The PDK used here is ASAP7 with modified .lib files: the timing, capacitance and power values were changed, while the .lef, .gds and wire RC files are unchanged. All results below are for the modified .lib, and differ from what the original PDK gives.

$ cat config.mk
export PLATFORM = asap7
export DESIGN_NAME = pipelined_adder_tree
export DESIGN_NICKNAME = d
export VERILOG_FILES = /design/src/rtl/adder_tree_pkg.sv /design/src/rtl/adder_tree_level.sv /design/src/rtl/pipelined_adder_tree.sv
export SDC_FILE = /design/constraint.sdc
export NUM_CORES = 1
export LEC_CHECK = 0
export BC_NLDM_LIB_FILES = /design/modified/asap7sc7p5t_AO_RVT_FF_nldm_211120.lib /design/modified/asap7sc7p5t_INVBUF_RVT_FF_nldm_220122.lib /design/modified/asap7sc7p5t_OA_RVT_FF_nldm_211120.lib /design/modified/asap7sc7p5t_SIMPLE_RVT_FF_nldm_211120.lib /design/modified/asap7sc7p5t_SEQ_RVT_FF_nldm_220123.lib
export BUFFER_PORTS_ARGS = -buffer_cell BUFx2_ASAP7_75t_R
export CAP_MARGIN = 20
export CORE_AREA = 1 1 22 22.2
export CORNER = BC
export CTS_CLUSTER_DIAMETER = 40
export DETAILED_ROUTE_END_ITERATION = 16
export DIE_AREA = 0 0 23 23.2
export PLACE_DENSITY_LB_ADDON = 0.12
export SLEW_MARGIN = 20
export SYNTH_ARGS = -nofsm -noshare
export SYNTH_HDL_FRONTEND = slang
export SYNTH_SLANG_ARGS = --single-unit
$ cat constraint.sdc
# times in ps, capacitances in fF
create_clock -name clk -period 520 [get_ports clk]
set_clock_uncertainty 5 [all_clocks]
set_input_delay 26 -clock clk [delete_from_list [all_inputs] [get_ports clk]]
set_output_delay 26 -clock clk [all_outputs]
set_load 1 [all_outputs]
$ cat src/rtl/adder_tree_pkg.sv
// Shared types and helpers for the pipelined adder tree: accumulator FSM
// states, the beat-count width and a constant-foldable log2.
package adder_tree_pkg;

  localparam int unsigned CNT_W = 16;

  typedef enum logic {
    ACC_IDLE = 1'b0,
    ACC_RUN  = 1'b1
  } acc_state_e;

  function automatic int unsigned log2(input int unsigned v);
    int unsigned r;
    r = 0;
    for (int unsigned x = v; x > 1; x = x >> 1) r = r + 1;
    return r;
  endfunction

endpackage

$ cat src/rtl/adder_tree_level.sv
// One registered level of the adder tree: N pairwise sign-extending adders,
// with the beat sideband (valid/first/last) carried alongside the data.
module adder_tree_level #(
  parameter int unsigned N    = 1,
  parameter int unsigned IN_W = 16
) (
  input  logic                    clk,
  input  logic                    rst_n,
  input  logic                    in_valid,
  input  logic                    in_first,
  input  logic                    in_last,
  input  logic [2*N*IN_W-1:0]     in_data,
  output logic                    out_valid,
  output logic                    out_first,
  output logic                    out_last,
  output logic [N*(IN_W+1)-1:0]   out_data
);

  always_ff @(posedge clk) begin
    if (!rst_n) begin
      out_valid <= 1'b0;
      out_first <= 1'b0;
      out_last  <= 1'b0;
      out_data  <= '0;
    end else begin
      out_valid <= in_valid;
      out_first <= in_valid & in_first;
      out_last  <= in_valid & in_last;
      for (int unsigned i = 0; i < N; i++) begin
        out_data[i*(IN_W+1) +: (IN_W+1)] <=
          {in_data[(2*i+1)*IN_W-1], in_data[2*i*IN_W +: IN_W]} +
          {in_data[(2*i+2)*IN_W-1], in_data[(2*i+1)*IN_W +: IN_W]};
      end
    end
  end

endmodule

$ cat src/rtl/pipelined_adder_tree.sv
// Pipelined signed adder tree feeding a multi-beat accumulator with a
// registered result; PIPELINED_ADDER_TREE_SAT_EN selects clamping of out_sum.
module pipelined_adder_tree
  import adder_tree_pkg::*;
#(
  parameter int unsigned N_IN  = 8,
  parameter int unsigned IN_W  = 16,
  parameter int unsigned ACC_W = 32,
  parameter int unsigned OUT_W = 22
) (
  input  logic                   clk,
  input  logic                   rst_n,
  input  logic                   in_valid,
  input  logic                   in_first,
  input  logic                   in_last,
  input  logic [N_IN*IN_W-1:0]   in_data,
  output logic                   out_valid,
  output logic [OUT_W-1:0]       out_sum,
  output logic [CNT_W-1:0]       out_cnt,
  output logic                   out_sat
);

  localparam int unsigned LEVELS = log2(N_IN);
  localparam int unsigned TW     = IN_W + LEVELS;

  for (genvar k = 0; k < LEVELS; k++) begin : g_lvl
    localparam int unsigned NO = N_IN >> (k + 1);
    localparam int unsigned WI = IN_W + k;

    logic [2*NO*WI-1:0]   din;
    logic [NO*(WI+1)-1:0] dout;
    logic                 vi, fi, li;
    logic                 vo, fo, lo;

    if (k == 0) begin : g_src
      assign din = in_data;
      assign vi  = in_valid;
      assign fi  = in_first;
      assign li  = in_last;
    end else begin : g_chain
      assign din = g_lvl[k-1].dout;
      assign vi  = g_lvl[k-1].vo;
      assign fi  = g_lvl[k-1].fo;
      assign li  = g_lvl[k-1].lo;
    end

    adder_tree_level #(
      .N    (NO),
      .IN_W (WI)
    ) u_level (
      .clk       (clk),
      .rst_n     (rst_n),
      .in_valid  (vi),
      .in_first  (fi),
      .in_last   (li),
      .in_data   (din),
      .out_valid (vo),
      .out_first (fo),
      .out_last  (lo),
      .out_data  (dout)
    );
  end

  logic [TW-1:0]            tsum;
  logic                     tv, tf, tl;
  logic signed [ACC_W-1:0]  beat_ext;

  assign tsum     = g_lvl[LEVELS-1].dout;
  assign tv       = g_lvl[LEVELS-1].vo;
  assign tf       = g_lvl[LEVELS-1].fo;
  assign tl       = g_lvl[LEVELS-1].lo;
  assign beat_ext = ACC_W'($signed(tsum));

  acc_state_e               state, state_nxt;
  logic signed [ACC_W-1:0]  acc, acc_nxt;
  logic [CNT_W-1:0]         cnt, cnt_nxt;
  logic                     pend, pend_nxt;

  always_ff @(posedge clk) begin
    if (!rst_n) begin
      state <= ACC_IDLE;
      acc   <= '0;
      cnt   <= '0;
      pend  <= 1'b0;
    end else begin
      state <= state_nxt;
      acc   <= acc_nxt;
      cnt   <= cnt_nxt;
      pend  <= pend_nxt;
    end
  end

  always_comb begin
    state_nxt = state;
    acc_nxt   = acc;
    cnt_nxt   = cnt;
    pend_nxt  = 1'b0;
    if (tv) begin
      if (tf || state == ACC_IDLE) begin
        acc_nxt = beat_ext;
        cnt_nxt = CNT_W'(1);
      end else begin
        acc_nxt = acc + beat_ext;
        cnt_nxt = (cnt == '1) ? cnt : cnt + CNT_W'(1);
      end
      state_nxt = tl ? ACC_IDLE : ACC_RUN;
      pend_nxt  = tl;
    end
  end

  // The result is formatted from the completed accumulator one cycle after the
  // last beat lands, giving LEVELS+1 cycles from input to out_valid.
  logic [OUT_W-1:0] sum_c;
  logic             sat_c;

`ifdef PIPELINED_ADDER_TREE_SAT_EN
  localparam logic signed [ACC_W-1:0] SMAX =
    {{(ACC_W-OUT_W+1){1'b0}}, {(OUT_W-1){1'b1}}};
  localparam logic signed [ACC_W-1:0] SMIN =
    {{(ACC_W-OUT_W+1){1'b1}}, {(OUT_W-1){1'b0}}};

  always_comb begin
    sum_c = acc[OUT_W-1:0];
    sat_c = 1'b0;
    if (acc > SMAX) begin
      sum_c = SMAX[OUT_W-1:0];
      sat_c = 1'b1;
    end else if (acc < SMIN) begin
      sum_c = SMIN[OUT_W-1:0];
      sat_c = 1'b1;
    end
  end
`else
  always_comb begin
    sum_c = acc[OUT_W-1:0];
    sat_c = 1'b0;
  end
`endif

  always_ff @(posedge clk) begin
    if (!rst_n) begin
      out_valid <= 1'b0;
      out_sum   <= '0;
      out_cnt   <= '0;
      out_sat   <= 1'b0;
    end else begin
      out_valid <= pend;
      if (pend) begin
        out_sum <= sum_c;
        out_cnt <= cnt;
        out_sat <= sat_c;
      end
    end
  end

endmodule

$ cat asap7_excerpts/config.mk
# Excerpt of asap7/config.mk
# A value set with ?= is a default, which the design's own settings replace.
export DONT_USE_CELLS          = *x1p*_ASAP7* *xp*_ASAP7*
export DONT_USE_CELLS          += SDF* ICG*
export IO_PLACER_H             ?= M4
export IO_PLACER_V             ?= M5
export PLACE_DENSITY ?= 0.60
export MIN_ROUTING_LAYER       ?= M2
export MIN_CLK_ROUTING_LAYER   ?= M4
export MAX_ROUTING_LAYER       ?= M7
$ cat asap7_excerpts/tech.lef
# Excerpt of asap7/lef/asap7_tech_1x_201209.lef
LAYER M1
  TYPE ROUTING ;
  DIRECTION VERTICAL ;
  PITCH 0.036 ;
  WIDTH 0.018 ;
END M1
LAYER M2
  TYPE ROUTING ;
  DIRECTION HORIZONTAL ;
  WIDTH 0.018 ;
  PITCH 0.045 0.036 ;
END M2
LAYER M3
  TYPE ROUTING ;
  DIRECTION VERTICAL ;
  PITCH 0.036 ;
  WIDTH 0.018 ;
END M3
LAYER M4
  TYPE ROUTING ;
  DIRECTION HORIZONTAL ;
  PITCH 0.048 ;
  WIDTH 0.024 ;
END M4
LAYER M5
  TYPE ROUTING ;
  DIRECTION VERTICAL ;
  PITCH 0.048 ;
  WIDTH 0.024 ;
END M5
LAYER M6
  TYPE ROUTING ;
  DIRECTION HORIZONTAL ;
  PITCH 0.064 ;
  WIDTH 0.032 ;
END M6
LAYER M7
  TYPE ROUTING ;
  DIRECTION VERTICAL ;
  PITCH 0.064 ;
  WIDTH 0.032 ;
  TYPE ROUTING ;
  DIRECTION VERTICAL ;
END M7
# Excerpt of asap7/lef/asap7sc7p5t_28_R_1x_220121a.lef
SITE asap7sc7p5t
  CLASS CORE ;
  SIZE 0.054 BY 0.270 ;
END asap7sc7p5t
$ cat asap7_excerpts/setRC.tcl
# Excerpt of asap7/setRC.tcl
# kohm/um and fF/um, for estimates until the routed wires are extracted.
set_layer_rc -layer M2 -resistance 4.62311E-02 -capacitance 1.84542E-01
set_layer_rc -layer M3 -resistance 3.63251E-02 -capacitance 1.53955E-01
set_layer_rc -layer M4 -resistance 2.03083E-02 -capacitance 1.89434E-01
set_layer_rc -layer M5 -resistance 1.93005E-02 -capacitance 1.71593E-01
set_layer_rc -layer M6 -resistance 1.18619E-02 -capacitance 1.76146E-01
set_layer_rc -layer M7 -resistance 1.25311E-02 -capacitance 1.47030E-01
set_wire_rc -signal -resistance 3.23151E-02 -capacitance 1.73323E-01
set_wire_rc -clock -resistance 5.13971E-02 -capacitance 1.44549E-01
$ cat asap7_excerpts/modified/cells.lib
/* modified .lib: these are not the original PDK's values */
/* Excerpt of the modified library that the flow read. Cells: for some kinds of gate, the type with
   the most instances after synthesis (run 1). It also covers part of the worst setup path after
   layout (run 1). Delay tables are given for some arcs of that path, cut to the rows and columns
   near its slews and loads. Where several tables fit an arc's edges, the slowest sets its delay;
   tables that set no delay on this path are left out. Further tables are examples, with their first
   few index points only. All files have the units and conditions of the first. Everything else is
   left out. */
/* /design/modified/asap7sc7p5t_AO_RVT_FF_nldm_211120.lib (modified) */
library (asap7sc7p5t_AO_RVT_FF_nldm_211120) {
  delay_model : table_lookup;
  capacitive_load_unit (1,ff);
  leakage_power_unit : "1pW";
  time_unit : "1ps";
  voltage_unit : "1V";
  input_threshold_pct_fall : 50;
  input_threshold_pct_rise : 50;
  nom_voltage : 0.77;
  output_threshold_pct_fall : 50;
  output_threshold_pct_rise : 50;
  slew_lower_threshold_pct_fall : 10;
  slew_lower_threshold_pct_rise : 10;
  slew_upper_threshold_pct_fall : 90;
  slew_upper_threshold_pct_rise : 90;
  lu_table_template (delay_template_7x7_x1) {
    variable_1 : input_net_transition;
    variable_2 : total_output_net_capacitance;
  }
  cell (AO21x1_ASAP7_75t_R) {
    area : 0.08748;
    leakage_power () {
      value : 147.627;
    }
    pin (Y) {
      direction : output;
      function : "(A1 * A2) + (B)";
      timing () {
        related_pin : "A1";
        timing_sense : positive_unate;
        timing_type : combinational;
        cell_rise (delay_template_7x7_x1) {
          index_1 ("5, 10");
          index_2 ("0.72, 1.44, 2.88");
          values ( \
            "6.27581, 7.43356, 9.50727", \
            "6.72267, 7.88231, 9.95326" \
          );
        }
      }
    }
    pin (A1) {
      direction : input;
      capacitance : 0.533207;
      rise_capacitance : 0.533207;
      fall_capacitance : 0.525973;
    }
    pin (A2) {
      direction : input;
      capacitance : 0.545389;
      rise_capacitance : 0.545389;
      fall_capacitance : 0.545241;
    }
    pin (B) {
      direction : input;
      capacitance : 0.545638;
      rise_capacitance : 0.539063;
      fall_capacitance : 0.545638;
    }
  }
}
/* /design/modified/asap7sc7p5t_INVBUF_RVT_FF_nldm_220122.lib (modified) */
library (asap7sc7p5t_INVBUF_RVT_FF_nldm_211120) {
  lu_table_template (delay_template_7x7_x1) {
    variable_1 : input_net_transition;
    variable_2 : total_output_net_capacitance;
  }
  cell (BUFx2_ASAP7_75t_R) {
    area : 0.0729;
    leakage_power () {
      value : 99.1556;
    }
    pin (Y) {
      direction : output;
      function : "A";
      timing () {
        related_pin : "A";
        timing_sense : positive_unate;
        timing_type : combinational;
        cell_rise (delay_template_7x7_x1) {
          index_1 ("5, 10, 20");
          index_2 ("1.44, 2.88, 5.76");
          values ( \
            "6.67316, 7.87582, 10.0084", \
            "7.475, 8.67459, 10.8085", \
            "8.896, 10.0881, 12.2166" \
          );
        }
      }
    }
    pin (A) {
      direction : input;
      capacitance : 0.669369;
      rise_capacitance : 0.669369;
      fall_capacitance : 0.668979;
    }
  }
  cell (INVx1_ASAP7_75t_R) {
    area : 0.04374;
    leakage_power () {
      value : 75.9957;
    }
    pin (Y) {
      direction : output;
      function : "!A";
      timing () {
        related_pin : "A";
        timing_sense : negative_unate;
        timing_type : combinational;
        cell_fall (delay_template_7x7_x1) {
          index_1 ("80, 160");
          index_2 ("11.52, 23.04");
          values ( \
            "39.7762, 60.0875", \
            "52.0788, 78.4882" \
          );
        }
      }
    }
    pin (A) {
      direction : input;
      capacitance : 0.74525;
      rise_capacitance : 0.745209;
      fall_capacitance : 0.74525;
    }
  }
}
/* /design/modified/asap7sc7p5t_OA_RVT_FF_nldm_211120.lib (modified) */
library (asap7sc7p5t_OA_RVT_FF_nldm_211120) {
  lu_table_template (delay_template_7x7_x1) {
    variable_1 : input_net_transition;
    variable_2 : total_output_net_capacitance;
  }
  cell (OA211x2_ASAP7_75t_R) {
    area : 0.11664;
    leakage_power () {
      value : 140.634;
    }
    pin (Y) {
      direction : output;
      function : "(A1 * B * C) + (A2 * B * C)";
    }
    pin (A1) {
      direction : input;
      capacitance : 0.476226;
      rise_capacitance : 0.472242;
      fall_capacitance : 0.476226;
    }
    pin (A2) {
      direction : input;
      capacitance : 0.501969;
      rise_capacitance : 0.501659;
      fall_capacitance : 0.501969;
    }
    pin (B) {
      direction : input;
      capacitance : 0.384575;
      rise_capacitance : 0.384575;
      fall_capacitance : 0.378656;
    }
    pin (C) {
      direction : input;
      capacitance : 0.39359;
      rise_capacitance : 0.39359;
      fall_capacitance : 0.386445;
    }
  }
  cell (OA21x2_ASAP7_75t_R) {
    area : 0.10206;
    pin (Y) {
      direction : output;
      function : "(A1 * B) + (A2 * B)";
      timing () {
        related_pin : "A1";
        timing_sense : positive_unate;
        timing_type : combinational;
        cell_rise (delay_template_7x7_x1) {
          index_1 ("5, 10");
          index_2 ("1.44, 2.88");
          values ( \
            "12.4663, 14.4833", \
            "13.6311, 15.6486" \
          );
        }
      }
      timing () {
        related_pin : "B";
        timing_sense : positive_unate;
        timing_type : combinational;
        when : "(A1 * !A2)";
        cell_fall (delay_template_7x7_x1) {
          index_1 ("20, 40, 80, 160, 320");
          index_2 ("1.44, 2.88, 5.76, 11.52");
          values ( \
            "13.6078, 15.3333, 18.3003, 23.7526", \
            "17.1351, 18.9737, 22.029, 27.5464", \
            "22.0713, 24.0519, 27.2483, 32.8262", \
            "28.8821, 31.0683, 34.5176, 40.2586", \
            "38.5954, 41.1301, 44.9485, 51.0338" \
          );
        }
      }
    }
    pin (A1) {
      direction : input;
      capacitance : 0.544154;
      rise_capacitance : 0.536906;
      fall_capacitance : 0.544154;
    }
    pin (A2) {
      direction : input;
      capacitance : 0.570671;
      rise_capacitance : 0.570671;
      fall_capacitance : 0.57061;
    }
    pin (B) {
      direction : input;
      capacitance : 0.559962;
      rise_capacitance : 0.559962;
      fall_capacitance : 0.553742;
    }
  }
}
/* /design/modified/asap7sc7p5t_SIMPLE_RVT_FF_nldm_211120.lib (modified) */
library (asap7sc7p5t_SIMPLE_RVT_FF_nldm_250407) {
  lu_table_template (delay_template_7x7) {
    variable_1 : input_net_transition;
    variable_2 : total_output_net_capacitance;
  }
  power_lut_template (power_template_7x7) {
    variable_1 : input_transition_time;
    variable_2 : total_output_net_capacitance;
  }
  cell (AND2x2_ASAP7_75t_R) {
    area : 0.08748;
    cell_leakage_power : 139.826;
    leakage_power () {
      value : 139.826;
    }
    pin (Y) {
      direction : output;
      function : "(A * B)";
      timing () {
        related_pin : "A";
        timing_sense : positive_unate;
        timing_type : combinational;
        cell_rise (delay_template_7x7) {
          index_1 ("5, 10, 20");
          index_2 ("1.44, 2.88, 5.76");
          values ( \
            "7.6231, 8.9284, 11.1801", \
            "8.13192, 9.43597, 11.6847", \
            "9.03999, 10.351, 12.6063" \
          );
        }
      }
      internal_power () {
        related_pin : "B";
        rise_power (power_template_7x7) {
          index_1 ("5, 10, 20");
          index_2 ("1.44, 2.88, 5.76");
          values ( \
            "0.525501, 0.54305, 0.55994", \
            "0.517555, 0.532894, 0.551494", \
            "0.507555, 0.517043, 0.536966" \
          );
        }
      }
    }
    pin (A) {
      direction : input;
      capacitance : 0.51463;
      rise_capacitance : 0.51463;
      fall_capacitance : 0.504355;
    }
    pin (B) {
      direction : input;
      capacitance : 0.52508;
      rise_capacitance : 0.524286;
      fall_capacitance : 0.52508;
    }
  }
  cell (MAJx2_ASAP7_75t_R) {
    area : 0.13122;
    cell_leakage_power : 242.261;
    leakage_power () {
      value : 242.261;
    }
    pin (Y) {
      direction : output;
      function : "(A * B) + (A * C) + (B * C)";
      timing () {
        related_pin : "A";
        timing_sense : positive_unate;
        timing_type : combinational;
        cell_rise (delay_template_7x7) {
          index_1 ("5, 10");
          index_2 ("1.44, 2.88, 5.76");
          values ( \
            "9.88002, 11.4086, 14.0235", \
            "10.7387, 12.2649, 14.8735" \
          );
        }
      }
    }
    pin (A) {
      direction : input;
      capacitance : 0.66669;
      rise_capacitance : 0.66669;
      fall_capacitance : 0.666381;
    }
    pin (B) {
      direction : input;
      capacitance : 1.26321;
      rise_capacitance : 1.25205;
      fall_capacitance : 1.26321;
    }
    pin (C) {
      direction : input;
      capacitance : 1.08783;
      rise_capacitance : 1.08526;
      fall_capacitance : 1.08783;
    }
  }
  cell (NAND2x1_ASAP7_75t_R) {
    area : 0.08748;
    cell_leakage_power : 143.125;
    leakage_power () {
      value : 143.125;
    }
    pin (Y) {
      direction : output;
      function : "(!A) + (!B)";
      timing () {
        related_pin : "A";
        timing_sense : negative_unate;
        timing_type : combinational;
        cell_rise (delay_template_7x7) {
          index_1 ("5, 10");
          index_2 ("0.72, 1.44, 2.88");
          values ( \
            "4.73051, 5.95189, 8.32607", \
            "5.73033, 6.959, 9.34935" \
          );
        }
      }
    }
    pin (A) {
      direction : input;
      capacitance : 0.830815;
      rise_capacitance : 0.830815;
      fall_capacitance : 0.804889;
    }
    pin (B) {
      direction : input;
      capacitance : 0.832023;
      rise_capacitance : 0.830784;
      fall_capacitance : 0.832023;
    }
  }
  cell (NOR2x1_ASAP7_75t_R) {
    area : 0.08748;
    cell_leakage_power : 49.5427;
    leakage_power () {
      value : 49.5427;
    }
    pin (Y) {
      direction : output;
      function : "(!A * !B)";
      timing () {
        related_pin : "B";
        timing_sense : negative_unate;
        timing_type : combinational;
        cell_rise (delay_template_7x7) {
          index_1 ("5, 10, 20");
          index_2 ("0.72, 1.44");
          values ( \
            "5.55493, 7.3799", \
            "6.8362, 8.76999", \
            "8.48044, 11.0693" \
          );
        }
      }
    }
    pin (A) {
      direction : input;
      capacitance : 1.14391;
      rise_capacitance : 1.10539;
      fall_capacitance : 1.14391;
    }
    pin (B) {
      direction : input;
      capacitance : 1.1594;
      rise_capacitance : 1.1594;
      fall_capacitance : 1.15734;
    }
  }
  cell (OR2x2_ASAP7_75t_R) {
    area : 0.08748;
    cell_leakage_power : 180.49;
    leakage_power () {
      value : 180.49;
    }
    pin (Y) {
      direction : output;
      function : "(A) + (B)";
      timing () {
        related_pin : "A";
        timing_sense : positive_unate;
        timing_type : combinational;
        cell_rise (delay_template_7x7) {
          index_1 ("5, 10");
          index_2 ("1.44, 2.88, 5.76");
          values ( \
            "8.14171, 9.48423, 11.8509", \
            "9.03131, 10.3704, 12.7414" \
          );
        }
      }
    }
    pin (A) {
      direction : input;
      capacitance : 0.465036;
      rise_capacitance : 0.454824;
      fall_capacitance : 0.465036;
    }
    pin (B) {
      direction : input;
      capacitance : 0.463354;
      rise_capacitance : 0.463354;
      fall_capacitance : 0.462892;
    }
  }
  cell (TIELOx1_ASAP7_75t_R) {
    area : 0.04374;
    cell_leakage_power : 2.16558;
    leakage_power () {
      value : 2.16558;
    }
    pin (L) {
      direction : output;
      function : "0";
    }
  }
  cell (XOR2x2_ASAP7_75t_R) {
    area : 0.16038;
    cell_leakage_power : 222.385;
    leakage_power () {
      value : 222.385;
    }
    pin (Y) {
      direction : output;
      function : "(A * !B) + (!A * B)";
      timing () {
        related_pin : "A";
        timing_sense : non_unate;
        timing_type : combinational;
        cell_rise (delay_template_7x7) {
          index_1 ("5, 10");
          index_2 ("1.44, 2.88");
          values ( \
            "20.8891, 23.227", \
            "22.216, 24.5576" \
          );
        }
      }
      internal_power () {
        related_pin : "B";
        rise_power (power_template_7x7) {
          index_1 ("5, 10, 20");
          index_2 ("1.44, 2.88");
          values ( \
            "1.35208, 1.3662", \
            "1.33928, 1.35625", \
            "1.33203, 1.34795" \
          );
        }
      }
    }
    pin (A) {
      direction : input;
      capacitance : 0.995826;
      rise_capacitance : 0.918719;
      fall_capacitance : 0.995826;
    }
    pin (B) {
      direction : input;
      capacitance : 1.08174;
      rise_capacitance : 1.08174;
      fall_capacitance : 1.0752;
    }
  }
}
/* /design/modified/asap7sc7p5t_SEQ_RVT_FF_nldm_220123.lib (modified) */
library (asap7sc7p5t_SEQ_RVT_FF_nldm_220123) {
  lu_table_template (delay_template_7x7) {
    variable_1 : input_net_transition;
    variable_2 : total_output_net_capacitance;
  }
  power_lut_template (passive_power_template_7x1) {
    variable_1 : input_transition_time;
  }
  cell (DFFHQNx1_ASAP7_75t_R) {
    area : 0.2916;
    leakage_power () {
      value : 345.098;
    }
    pin (QN) {
      direction : output;
      function : "IQN";
      timing () {
        related_pin : "CLK";
        timing_sense : non_unate;
        timing_type : rising_edge;
        cell_rise (delay_template_7x7) {
          index_1 ("5, 10");
          index_2 ("23.04, 46.08");
          values ( \
            "54.8879, 88.6547", \
            "55.7623, 89.5233" \
          );
        }
      }
    }
    pin (CLK) {
      direction : input;
      capacitance : 0.443708;
      rise_capacitance : 0.439832;
      fall_capacitance : 0.443708;
      internal_power () {
        when : "(!D * !QN)";
        fall_power (passive_power_template_7x1) {
          index_1 ("5, 10, 20");
          values ( \
            "0.846728, 0.839893, 0.83381" \
          );
        }
      }
    }
    pin (D) {
      direction : input;
      capacitance : 0.528147;
      rise_capacitance : 0.528147;
      fall_capacitance : 0.526368;
    }
    ff (IQN,IQNN) {
      clocked_on : "CLK";
      next_state : "!D";
    }
  }
}
# results with the modified .lib
======== Word-level counts from Yosys, hierarchy flattened ========
Cells that the tools add are included.
storage, ports and cells
  bits in registers ....................... 221
  bits in latches ......................... 0
  memories kept ........................... 0
  memory bits (writable) .................. 0
  bits in read-only memories .............. 0
operators by class
  muxes and demuxes ....................... 4
  magnitude comparators ................... 0
  bitwise gates (word level) .............. 7
  divide/modulo/power cells ............... 0
  $add $sub $neg .......................... 9
  multiply operators ...................... 0
  reduce and logical (&&, ||, !) cells .... 3
  equality and inequality tests ........... 2
  shift-type cells ........................ 0
operators with widths
  kind                     count
  $add A16 B16 Y17         4
  $add A17 B17 Y18         2
  $add A32 B19 Y32         1
  $mux W16                 2
  $mux W32                 1
  $add A18 B18 Y19         1
  $add A16 B1 Y16 const B  1
  $eq A16 B16 Y1 const B   1
  $and A1 B1 Y1            6
  $reduce_and A2 Y1        2
  $ne A2 B2 Y1 const B     1
  $logic_or A1 B1 Y1       1
  $mux W1                  1
  $not A1 Y1               1

======== Longest topological paths before layout ========
Gate-level depths: netlist (run 1).
  depth in word-level cells ............... 4
  gate-level depth with buffers ........... 12
  mapped depth without buffers ............ 12

======== Cells and area by module ========
A second synthesis (run 1) with hierarchy kept.
second synthesis, totals
  cell total of the unflattened synthesis .. 1,914
  area, all modules ....................... 234.651 um^2
by module, submodules not included
  module                               cells each  area each (um^2)  times used
  adder_tree_level (g_lvl[0].u_level)  679         85.016            1
  pipelined_adder_tree                 678         78.834            1
  adder_tree_level (g_lvl[1].u_level)  363         46.452            1
  adder_tree_level (g_lvl[2].u_level)  194         24.349            1

======== Least setup slack after synthesis (run 1) ========
Ideal clock, no wire load.
  path type ............................... register to register
  start point ............................. register g_lvl[0].u_level.out_data[0]
  end point ............................... register g_lvl[1].u_level.out_data[16]
  arrival time ............................ 182.8 ps
  cell stages (with the launch flop) ...... 13
  period minus slack after synthesis ...... 196.4 ps
  setup time .............................. 8.6 ps
  path buffers ............................ 0
  path slack .............................. 323.6 ps
  path through ............................ DFFHQNx1 NOR2x1 FAx1 MAJx2 OA221x2 OA31x2 MAJx2 MAJx2 OA21x2 OA211x2 AOI211x1 FAx1 NOR2x1
on the way
  word-level cells in the longest chain between the ends .. 1
ends and longest elaborated chain
  what                              line                    source
  start: declaration                adder_tree_level.sv:16  output logic [N*(IN_W+1)-1:0] out_data
  start signal: indexed assignment  adder_tree_level.sv:30  out_data[i*(IN_W+1) +: (IN_W+1)] <=
  $add A17 B17 Y18                  adder_tree_level.sv:31  {in_data[(2*i+1)*IN_W-1], in_data[2*i*IN_W +: IN_W]} +
  end signal: indexed assignment    adder_tree_level.sv:30
  end: declaration                  adder_tree_level.sv:16
Every way passes these cells.
A chain may end at the register's enable or synchronous reset.

======== Final worst setup path (run 1) ========
  start point ............................. register g_lvl[2].u_level.out_valid
  end point ............................... register cnt[8]
on the way
  word-level cells in the longest chain between the ends .. 1
ends and longest elaborated chain
  what                                line                        source
  start: declaration                  adder_tree_level.sv:13      output logic out_valid,
  start signal: assignment            adder_tree_level.sv:26      out_valid <= in_valid;
  $reduce_and A2 Y1 (no source line)  --
  end signal: assignment              pipelined_adder_tree.sv:88  cnt <= cnt_nxt;
  end: declaration                    pipelined_adder_tree.sv:76  logic [CNT_W-1:0] cnt, cnt_nxt;
Every way passes these cells.

======== Use of the excerpt's cells after synthesis (run 1) ========
cells by type
  cell type         count  area (um^2)
  DFFHQNx1          211    61.528
  AND2x2            189    16.534
  INVx1             128    5.599
  XOR2x2            125    20.048
  MAJx2             106    13.909
  NAND2x1           91     7.961
  AO21x1            86     7.523
  OR2x2             72     6.299
  OA211x2           70     8.165
  OA21x2            68     6.940
  NOR2x1            58     5.074
  BUFx2             53     3.864
  TIELOx1           1      0.044
  other types (38)  398    53.640
  all cells         1,656  217.125

======== Cell delays on the worst setup path of the routed design (run 1) ========
Extracted parasitics: loads include the wires, and delays are computed at the effective capacitance, not at the whole load.
start of the path
  path type ............................... register to register
  clock arrival at the launching flip-flop .. 36.4 ps
arc by arc
  cell type  arc      transitions  input wire delay (ps)  input transition (ps)  output load (fF)  cell delay (ps)  arrival at the output (ps)
  DFFHQNx1   CLK->QN  rise->rise   0.0                    6.1                    31.45             63.4             99.9
  INVx1      A->Y     rise->fall   9.1                    117.8                  19.76             59.4             168.4
  OA21x2     B->Y     fall->fall   6.3                    97.4                   8.83              30.9             205.6
  OA21x2     B->Y     fall->fall   2.1                    23.4                   1.26              14.0             221.6
  NOR2x1     B->Y     fall->rise   0.1                    7.4                    0.55              5.7              227.4
  OA21x2     A1->Y    rise->rise   0.0                    7.5                    0.82              12.2             239.6
at the end point
  arrival time ............................ 239.7 ps
  required time ........................... 545.7 ps
  path slack .............................. 306.0 ps

# results with the modified .lib
==> metrics.txt, run 1 <==
status finished clean; drc violations 0; CP arrival 240 ps; Net Count, Synth 1,804; min cycle time layout 214 ps; Post-DP Area 229 sq um; leakage power 286 nW; Root Buffer BUFx4; Crit. End Element register; P&R area growth vs syn 8.57%; Syn. warnings 1; Core ar. 441 sq um; Mapped Cells 1,656; most frequent CP cell OA21x2; Final #Nets 1,953; synthesized area per cell 0.131 sq um; ys flop type DFFHQNx1; Peak VDD IR 0.00300 V; Tcrit/Tclk final 0.412; Synth Register Bits 211; PortBufs 171; TritonCTS buffer count 22; Total Routing Usage GR 0.0839; CTS HTree Levels 1; Post-CTS Setup Bufs 0; Final Setup Violations 0; crit-path max FO 36; vias in the first global route 13,720; Crit Path Class register to register; async set-or-reset flop fraction in the synthesized netlist 0; Clk pwr share 0.236; post-DR vias/cell 7.15; CTS tree done; clk sinks 211; # IOs 173; drt pass-1 iters 4; post-synthesis sequential area ratio 0.283; WP data required 546 ps; # resized after CTS 0; Via Count 14,110; critical path launch point type register; max frequency 4670 MHz; setup TNS 0 ps; worst path cell trace INVx1, OA21x2, OA21x2, NOR2x1, OA21x2; DR WL/cell 1.90 um; Slew headroom 0.375; Final Hold Slack 1.53 ps; wirelength, routed 3.75 mm; Netlist Area Pre-Place 217 sq um; Worst Tran Pin Value 200 ps; worst r2r src g_lvl[2].u_level.out_valid; Initial Util 0.492; slowest CP cell DFFHQNx1; Synth area leaders DFFHQNx1 28%, XOR2x2 9.2%, AND2x2 7.6%; fin. max-slew vios 0; Yosys cell types 51; hold path startpoint in_data[49]; Post-CTS Hold Buffers 12; type of the most critical hold path input pin to register; NetSw 0.537 mW; Die X 23 um; first-pass GRT wire length 6.15 mm; Reg power frac 0.440; drt initial violations 284; post-route cell area 236 sq um; clock slew at reported path FFs 6 ps; Detail Route Antenna Nets 0; Final Hold Viols 0; reg2reg path depth 5; Worst Hold Depth 3; Synth top area share 0.283; RePlAce Congestion 0.568; total of max-cap violations 0; Die Y-Extent 23.2 um; die area 534 sq um; HPWL Detailed 2.96 mm; switch share 0.255; Setup crit start g_lvl[2].u_level.out_valid; Ant. Diodes 0; cell-internal power 1.57 mW; clk buf depth 3; row count 78; RSZ-0062 raised after global routing no; pin count of the biggest net entering global routing 95; Synth area leader DFFHQNx1; pwr/cell area 8930 nW/um^2; GRT Residual Overflow 0; combinational power share 0.324; Clock Latency Late Sink 37 ps; fraction of layout cells with a size suffix above 1 0.540; total of fill cells in the finished design 2,325; CP max stage delay 63 ps
-- state kept, by name, summed over array words and instances (netlist names) --
| name | cells |
|---|---|
| cnt | 16 |
| g_lvl.u_level.out_last | 3 |
| pend | 1 |
| g_lvl.u_level.out_data | 123 |
| out_cnt | 16 |
| out_valid | 1 |
| acc | 22 |
| g_lvl.u_level.out_first | 3 |
| g_lvl.u_level.out_valid | 3 |
| state | 1 |
| out_sum | 22 |
-- final timing paths --
check	end	slack (ps)
max	cnt[8]	306
max reg2reg	cnt[8]	306
min	g_lvl[0].u_level.out_data[18]	2
min reg2reg	g_lvl[2].u_level.out_first	15
-- Yosys cell counts, types with 2 or more instances --
library cell,n
OA21x2,68
XNOR2x2,73
AND3x1,54
OA211x2,70
BUFx4f,2
AOI22x1,5
AOI211x1,12
OR4x1,20
BUFx6f,3
NAND3x1,9
AND4x1,15
OA221x2,6
INVx1,128
AND2x2,189
OR5x1,6
NOR3x1,3
OAI22x1,4
AOI221x1,2
NOR2x1,58
AO21x1,86
OR2x2,72
AO32x1,5
DFFHQNx1,211
AO221x1,10
XOR2x2,125
AO31x2,8
AND5x1,5
OR3x2,2
AO22x1,8
BUFx3,2
BUFx2,53
MAJx2,106
OA31x2,12
OA22x2,18
AOI21x1,17
FAx1,15
OR3x1,41
OR2x4,3
OAI21x1,28
NAND2x1,91
-- critical path, delay by kind of cell (launching register included) --
kind                   cells  cell delay, ps
and+or+nand+nor            1               6
AOI/OAI and AO/OA          3              57
DFF                        1              63
buffers and inverters      1              59
-- cells in the final DEF, fill, tap and decap left out, drive strengths merged, types with 12 or more instances in the layout --
cell type,count
AND2,190
AND3,54
AND4,15
AO21,86
AOI21,17
AOI211,12
BUF,223
DFFHQN,211
FA,15
INV,129
MAJ,106
NAND2,91
NOR2,58
OA21,68
OA211,70
OA22,18
OA31,12
OAI21,28
OR2,75
OR3,43
OR4,21
XNOR2,74
XOR2,126
-- through the flow --
step	setup slack (ps)	power, mW	util	std cells
2_1_floorplan	324	1.54	-	1656
3_3_place_gp	312	1.62	0.519	1923
3_5_place_dp	310	1.62	0.519	1923
4_1_cts	313	2.12	0.534	1972
5_1_grt	299	2.17	0.534	1974
6_report	306	2.11	0.534	1974
-- final cells by class --
| class | count | area, sq um | area share |
|---|---|---|---|
| Clock buffer | 36 | 5.39 | 0.0229 |
| Clock inverter | 1 | 0.0875 | 0.000371 |
| Inverter | 128 | 5.60 | 0.0238 |
| Multi-Input combinational cell | 1254 | 145 | 0.615 |
| Sequential cell | 211 | 61.5 | 0.261 |
| Tap cell | 156 | 4.55 | 0.0193 |
| Tie cell | 1 | 0.0437 | 0.000186 |
| Timing Repair Buffer | 187 | 13.7 | 0.0580 |
-- power by group through the flow --
stage / Clock, mW / Sequential, mW / Combinational [mW]
floorplan: 0 / 0.915 / 0.625
global route: 0.524 / 0.932 / 0.710
global placement: 0 / 0.939 / 0.677
CTS: 0.505 / 0.928 / 0.684
finish: 0.498 / 0.927 / 0.681
detailed placement: 0 / 0.940 / 0.680
-- per-layer routing --
metal,up-vias,global-route usage,wire length [um],share of wire
M7,-,0,0,0
M6,0,0,0,0
M5,2,0.0177,114,0.030
M4,135,0.0228,247,0.066
M3,458,0.183,1900,0.51
M2,7588,0.182,1490,0.40
M1,5927,-,-,-
-- cells by family after synthesis --
logic type / count (synthesis) / synth area share
adders and majority gates: 121 / 0.0782
buffers and inverters: 190 / 0.0492
other: 1 / 0.000201
AOI/OAI and AO/OA: 363 / 0.203
xor gates and xnor gates: 200 / 0.148
and+or+nand+nor: 570 / 0.238
DFF: 211 / 0.283
(Power assumes the default switching activity.)
==> run 2: changes to the inputs <==
- ABC_AREA: not set -> 1
- clock period: 520 -> 222 ps (I/O delays scaled with it)
# results with the modified .lib
==> run 2 against run 1 <==
First-iteration DRC count decreased by 29%. Critical endpoint is now g_lvl[1].u_level.out_data[16]. Flip-flop and latch count unchanged. Setup slack worse by 240 ps. Synthesized cell count is 14% higher. Via count up 15%. Maximum frequency is 40% higher. Register-to-register slack lost 240 ps. Routed wire length increased by 8.7%. Utilization increased by 6.2 points. Largest power group unchanged.
==> metrics.txt, run 2 <==
Tcrit/Tclk final 0.688; max FFs per register 123; leakage power 297 nW; Largest Register g_lvl.u_level.out_data; HPWL Detailed 3.15 mm; Layout Cells excl Fill 2,553; # IOs 173; pin count of the biggest net entering global routing 67; Netlist Area Pre-Place 218 sq um; Final #Nets 2,530; Crit. End Element register; clk buf depth 3; ys flop type DFFHQNx1; type of the most critical hold path input pin to register; Ant. Diodes 0; clock slew at reported path FFs 8 ps; XOR/XNOR Fraction of Synth Area 0.0435; pwr/cell area 18,400 nW/um^2; TritonCTS buffer count 22; fraction of layout cells with a size suffix above 1 0.443; WP data required 245 ps; fraction of the mapped netlist area in compound gates 0.304; P&R area growth vs syn 20.9%; Synth Register Bits 211; post-synthesis adder-cell area fraction 0.0243; post-synthesis sequential area ratio 0.283; most common cell after layout, fill and taps aside BUFx2; top sig layer M5; Post-CTS Setup Bufs 0; Core ar. 441 sq um; Via Count 16,284; most frequent cells in the layout 510 x BUFx2, 265 x INVx1, 221 x NAND2x1; min cycle time layout 153 ps; wl on M2 1.56 mm; row count 78; Final Hold Viols 0; Mapped Cells 1,887; total of max-cap violations 0; setup TNS 0 ps; critical path launch point type register; PortBufs 171; Synth top area share 0.283; Total Routing Usage GR 0.0941; die area 534 sq um; status finished clean; crit-path max FO 4; largest registers g_lvl.u_level.out_data: 123 flops, acc: 22 flops, out_sum: 22 flops; drt initial violations 202; Clock Latency Late Sink 38 ps; Yosys cell types 35; clk sinks 211; post-DR vias/cell 6.38; CP arrival 176 ps; DR WL/cell 1.60 um; Slew headroom 0.630; Detail Route M4 WL 260 um; Syn. warnings 1; CTS HTree Levels 1; M3 wire len 2.13 mm; fin. max-slew vios 0; drt pass-1 iters 4; simple-gate portion of the synthesized area 0.274; Root Buffer BUFx4; RSZ-0062 raised after global routing no; Initial Util 0.493; count leader, synth INVx1; largest family of logic cells by synthesized area compound AO/OA/AOI/OAI gates; Peak VDD IR 0.00795 V; wirelength, routed 4.08 mm; async set-or-reset flop fraction in the synthesized netlist 0; Detail Route Antenna Nets 0; top post-synthesis cells by count 266 x INVx1, 221 x NAND2x1, 215 x AND2x2; Synth area leader DFFHQNx1; first-pass GRT wire length 6.94 mm; GRT Residual Overflow 0; Die X 23 um; Die Y-Extent 23.2 um; Final Setup Violations 0; placed insts 2,179; max frequency 6550 MHz; drc violations 0; CTS tree done; Synth area leaders DFFHQNx1 28%, AOI21x1 10%, NAND2x1 8.9%; Crit Path Class register to register; synthesized area per cell 0.115 sq um; Worst Tran Pin Value 119 ps; Net Count, Synth 2,035; vias in the first global route 16,403; RePlAce Congestion 0.579
-- run 2: power by group --
group	total, mW	switching, mW	leakage, nW	internal [mW]
sequential	2.00	0.110	78.2	1.89
clock	1.33	0.476	6.51	0.857
combinational	1.50	0.700	212	0.798
total	4.83	1.29	297	3.55
-- run 2: critical path, cell delays in order, from the launching register on --
cell	delay, ps
DFFHQNx1	22
NOR2x1	14
FAx1	11
INVx1	9
AO21x1	8
AO21x1	9
AO21x1	10
AO21x1	11
AOI21x1	7
OAI21x1	7
FAx1	20
NOR2x1	8
-- run 2: path summary, 6_finish.rpt --
| kind | startpoint | endpoint | slack [ps] | depth (start not counted) |
|---|---|---|---|---|
| min reg2reg | cnt[11] | cnt[11] | 14 | 1 |
| min | in_data[111] | g_lvl[0].u_level.out_data[66] | 2 | 6 |
| max | g_lvl[0].u_level.out_data[0] | g_lvl[1].u_level.out_data[16] | 69 | 11 |
| max reg2reg | g_lvl[0].u_level.out_data[0] | g_lvl[1].u_level.out_data[16] | 69 | 11 |
-- run 2: cell families (layout without fill, tap and decap cells) --
group,after synthesis,in the layout
simple gates,660,660
compound gates,607,607
buf+inv,317,827
flops,211,211
xor+xnor,59,59
fa+ha+maj,32,32
other cells,1,1
-- run 2: repair_timing --
item	in CTS	in global routing
gates resized for setup	0	0
endpoints found under the hold margin	84	0
hold buffers	335	0
-- run 2: layer usage --
metal  vias to the layer above  global-route usage
M6                           0                   0
M3                         488               0.214
M1                        7103                   -
M7                           -                   0
M2                        8575               0.196
M5                           0              0.0220
M4                         118              0.0215
-- run 2: final cells by class --
type	count	area (sq um)
Fill cell	2405	178
Multi-Input combinational cell	1358	141
Sequential cell	211	61.5
Timing Repair Buffer	514	37.7
Inverter	274	12.1
Clock buffer	38	6.34
Tap cell	156	4.55
Clock inverter	1	0.0875
Tie cell	1	0.0437
-- run 2: per-stage QoR --
step,util,hold WS (ps),instance area [sq um],setup WS [ps],power [mW]
final,0.596,1.55,263,69.3,4.83
after global routing,0.596,0.236,263,60.0,4.98
after CTS,0.596,0.0476,263,67.1,4.86
after detailed placement,0.526,11.9,232,70.0,3.34
after global placement,0.526,11.9,232,71.4,3.32
after floorplan,-,5.50,218,76.6,3.16
==> run 3: changes to the inputs <==
- clock period: 222 -> 140 ps (I/O delays scaled with it)
# results with the modified .lib
==> run 3 against run 2 <==
The run now ends with setup timing unresolved. Via count is 3.1% higher. Design area is 3.2% higher. Combinational power up 71%. Final cell count up 4.3%. Sequential share of layout area shrank 0.72 points.
==> metrics.txt, run 3 (synthesis gave the netlist of run 2 again) <==
wirelength, routed 4.26 mm; Crit. End Element register; Final Setup Violations 1; P&R area growth vs syn 24.7%; post-DR vias/cell 6.30; leakage power 304 nW; total of fill cells in the finished design 2,381; fraction of layout cells with a size suffix above 1 0.470; fin. max-slew vios 0; largest registers g_lvl.u_level.out_data: 123 flops, acc: 22 flops, out_sum: 22 flops; max FFs per register 123; GRT M2 Usage 0.201; most common cell after layout, fill and taps aside BUFx2; GR peak layer M3; FF+latch area 61.5 sq um; WP data required 164 ps; Die X 23 um; Die Y-Extent 23.2 um; Layout Cells excl Fill 2,664; drt initial violations 280; # IOs 173; most frequent cells in the layout 583 x BUFx2, 264 x INVx1, 220 x NAND2x1; placed insts 2,207; Largest Register g_lvl.u_level.out_data; failing checks setup timing; type of the most critical hold path input pin to register; clock slew at reported path FFs 6 ps; vias in the first global route 16,775; Core ar. 441 sq um; clk sinks 211; pwr/cell area 28,200 nW/um^2; Worst Path Buf+Inv 1; TritonCTS buffer count 22; Slew headroom 0.776; Place WS -3.36 ps; CTS HTree Levels 1; Final WS setup -0.476 ps; Tcrit/Tclk final 1.00; slowest CP cell DFFHQNx1; worst path cell trace NOR2x2, FAx1, INVx1, AO21x1, AO21x1, AO21x2, AO21x2, AOI21x1, OAI21x1, FAx1, NOR2x1; Initial Util 0.493; crit-path max FO 4; Total Routing Usage GR 0.0984; RePlAce Congestion 0.595; die area 534 sq um; max frequency 7120 MHz; Peak VDD IR 0.0137 V; CP top delay family compound AO/OA/AOI/OAI gates; min cycle time layout 140 ps; Power Total 7.64 mW; area of the multi-input gates 141 sq um; drc violations 0; CP arrival 165 ps; Post-DP Area 235 sq um; drt pass-1 iters 4; critical path launch point type register; DR WL/cell 1.60 um; PortBufs 171; post-route cell area 271 sq um; Final #Nets 2,641; clk buf depth 3; row count 78; Clock Latency Late Sink 37 ps; Worst Tran Pin Value 71.8 ps; status finished with violations; Final Hold Viols 0; setup TNS -0.476 ps; GR Util M3 0.230; global routing M4 resource utilization 0.0218; Detail Route Antenna Nets 0; pin count of the biggest net entering global routing 51; first-pass GRT wire length 7.22 mm; Ant. Diodes 0; Crit Path Class register to register; Root Buffer BUFx4; GRT Residual Overflow 0; fin util 0.615; HPWL Detailed 3.21 mm; total of max-cap violations 0; CP max stage delay 24 ps; CTS tree done; RSZ-0062 raised after global routing yes; Final Hold Slack 1.03 ps; Via Count 16,784
-- run 3: cell count changes in the layout (fill, tap and decap cells not counted), moves of 3 or more --
cell,delta
BUFx12,-3
INVx3,+3
BUFx2,+73
BUFx3,+35
-- run 3: final timing paths --
path | start | to | slack (ps) | cells past startpoint
worst max-delay path | g_lvl[0].u_level.out_data[17] | g_lvl[1].u_level.out_data[16] | -0.5 | 11
worst min-delay path | rst_n | acc[0] | 1 | 5
worst max register to register | g_lvl[0].u_level.out_data[17] | g_lvl[1].u_level.out_data[16] | -0.5 | 11
worst min register to register | cnt[11] | cnt[11] | 14 | 1
-- run 3: worst reg2reg max path, delay by kind of cell (launching register included) --
kind	cells	stage delay [ps]
DFF	1	24
AOI/OAI and AO/OA	6	48
and+or+nand+nor	2	19
buffers and inverters	1	7
adders and majority gates	2	30
-- run 3: metal layers --
metal | vias to the layer above | wire length (um)
M6 | 0 | 0
M5 | 0 | 113
M3 | 493 | 2290
M7 | - | 0
M1 | 7324 | -
M4 | 104 | 256
M2 | 8863 | 1600
-- run 3: area by class of cell --
cell class | instances | area share
clock buffers | 34 | 0.0196
clock inverters | 5 | 0.00150
inverters | 274 | 0.0447
multi-input cells | 1358 | 0.519
flip-flops and latches | 211 | 0.227
well taps | 156 | 0.0168
tie cells | 1 | 0.000161
repair buffers | 625 | 0.171
-- run 3: report_power, final --
part | total, mW | switching [mW] | internal, mW
Clock | 1.91 | 0.771 | 1.14
Combinational | 2.56 | 1.16 | 1.40
Sequential | 3.17 | 0.165 | 3.00
-- run 3: what timing repair did --
item | 4_1_cts | 5_1_grt
setup buffers | 0 | 9
hold endpoints to repair | 88 | 1
pin swaps | 4 | 19
endpoints found under the setup margin | 1 | 3
hold buffers | 408 | 1
resized for setup | 1 | 5
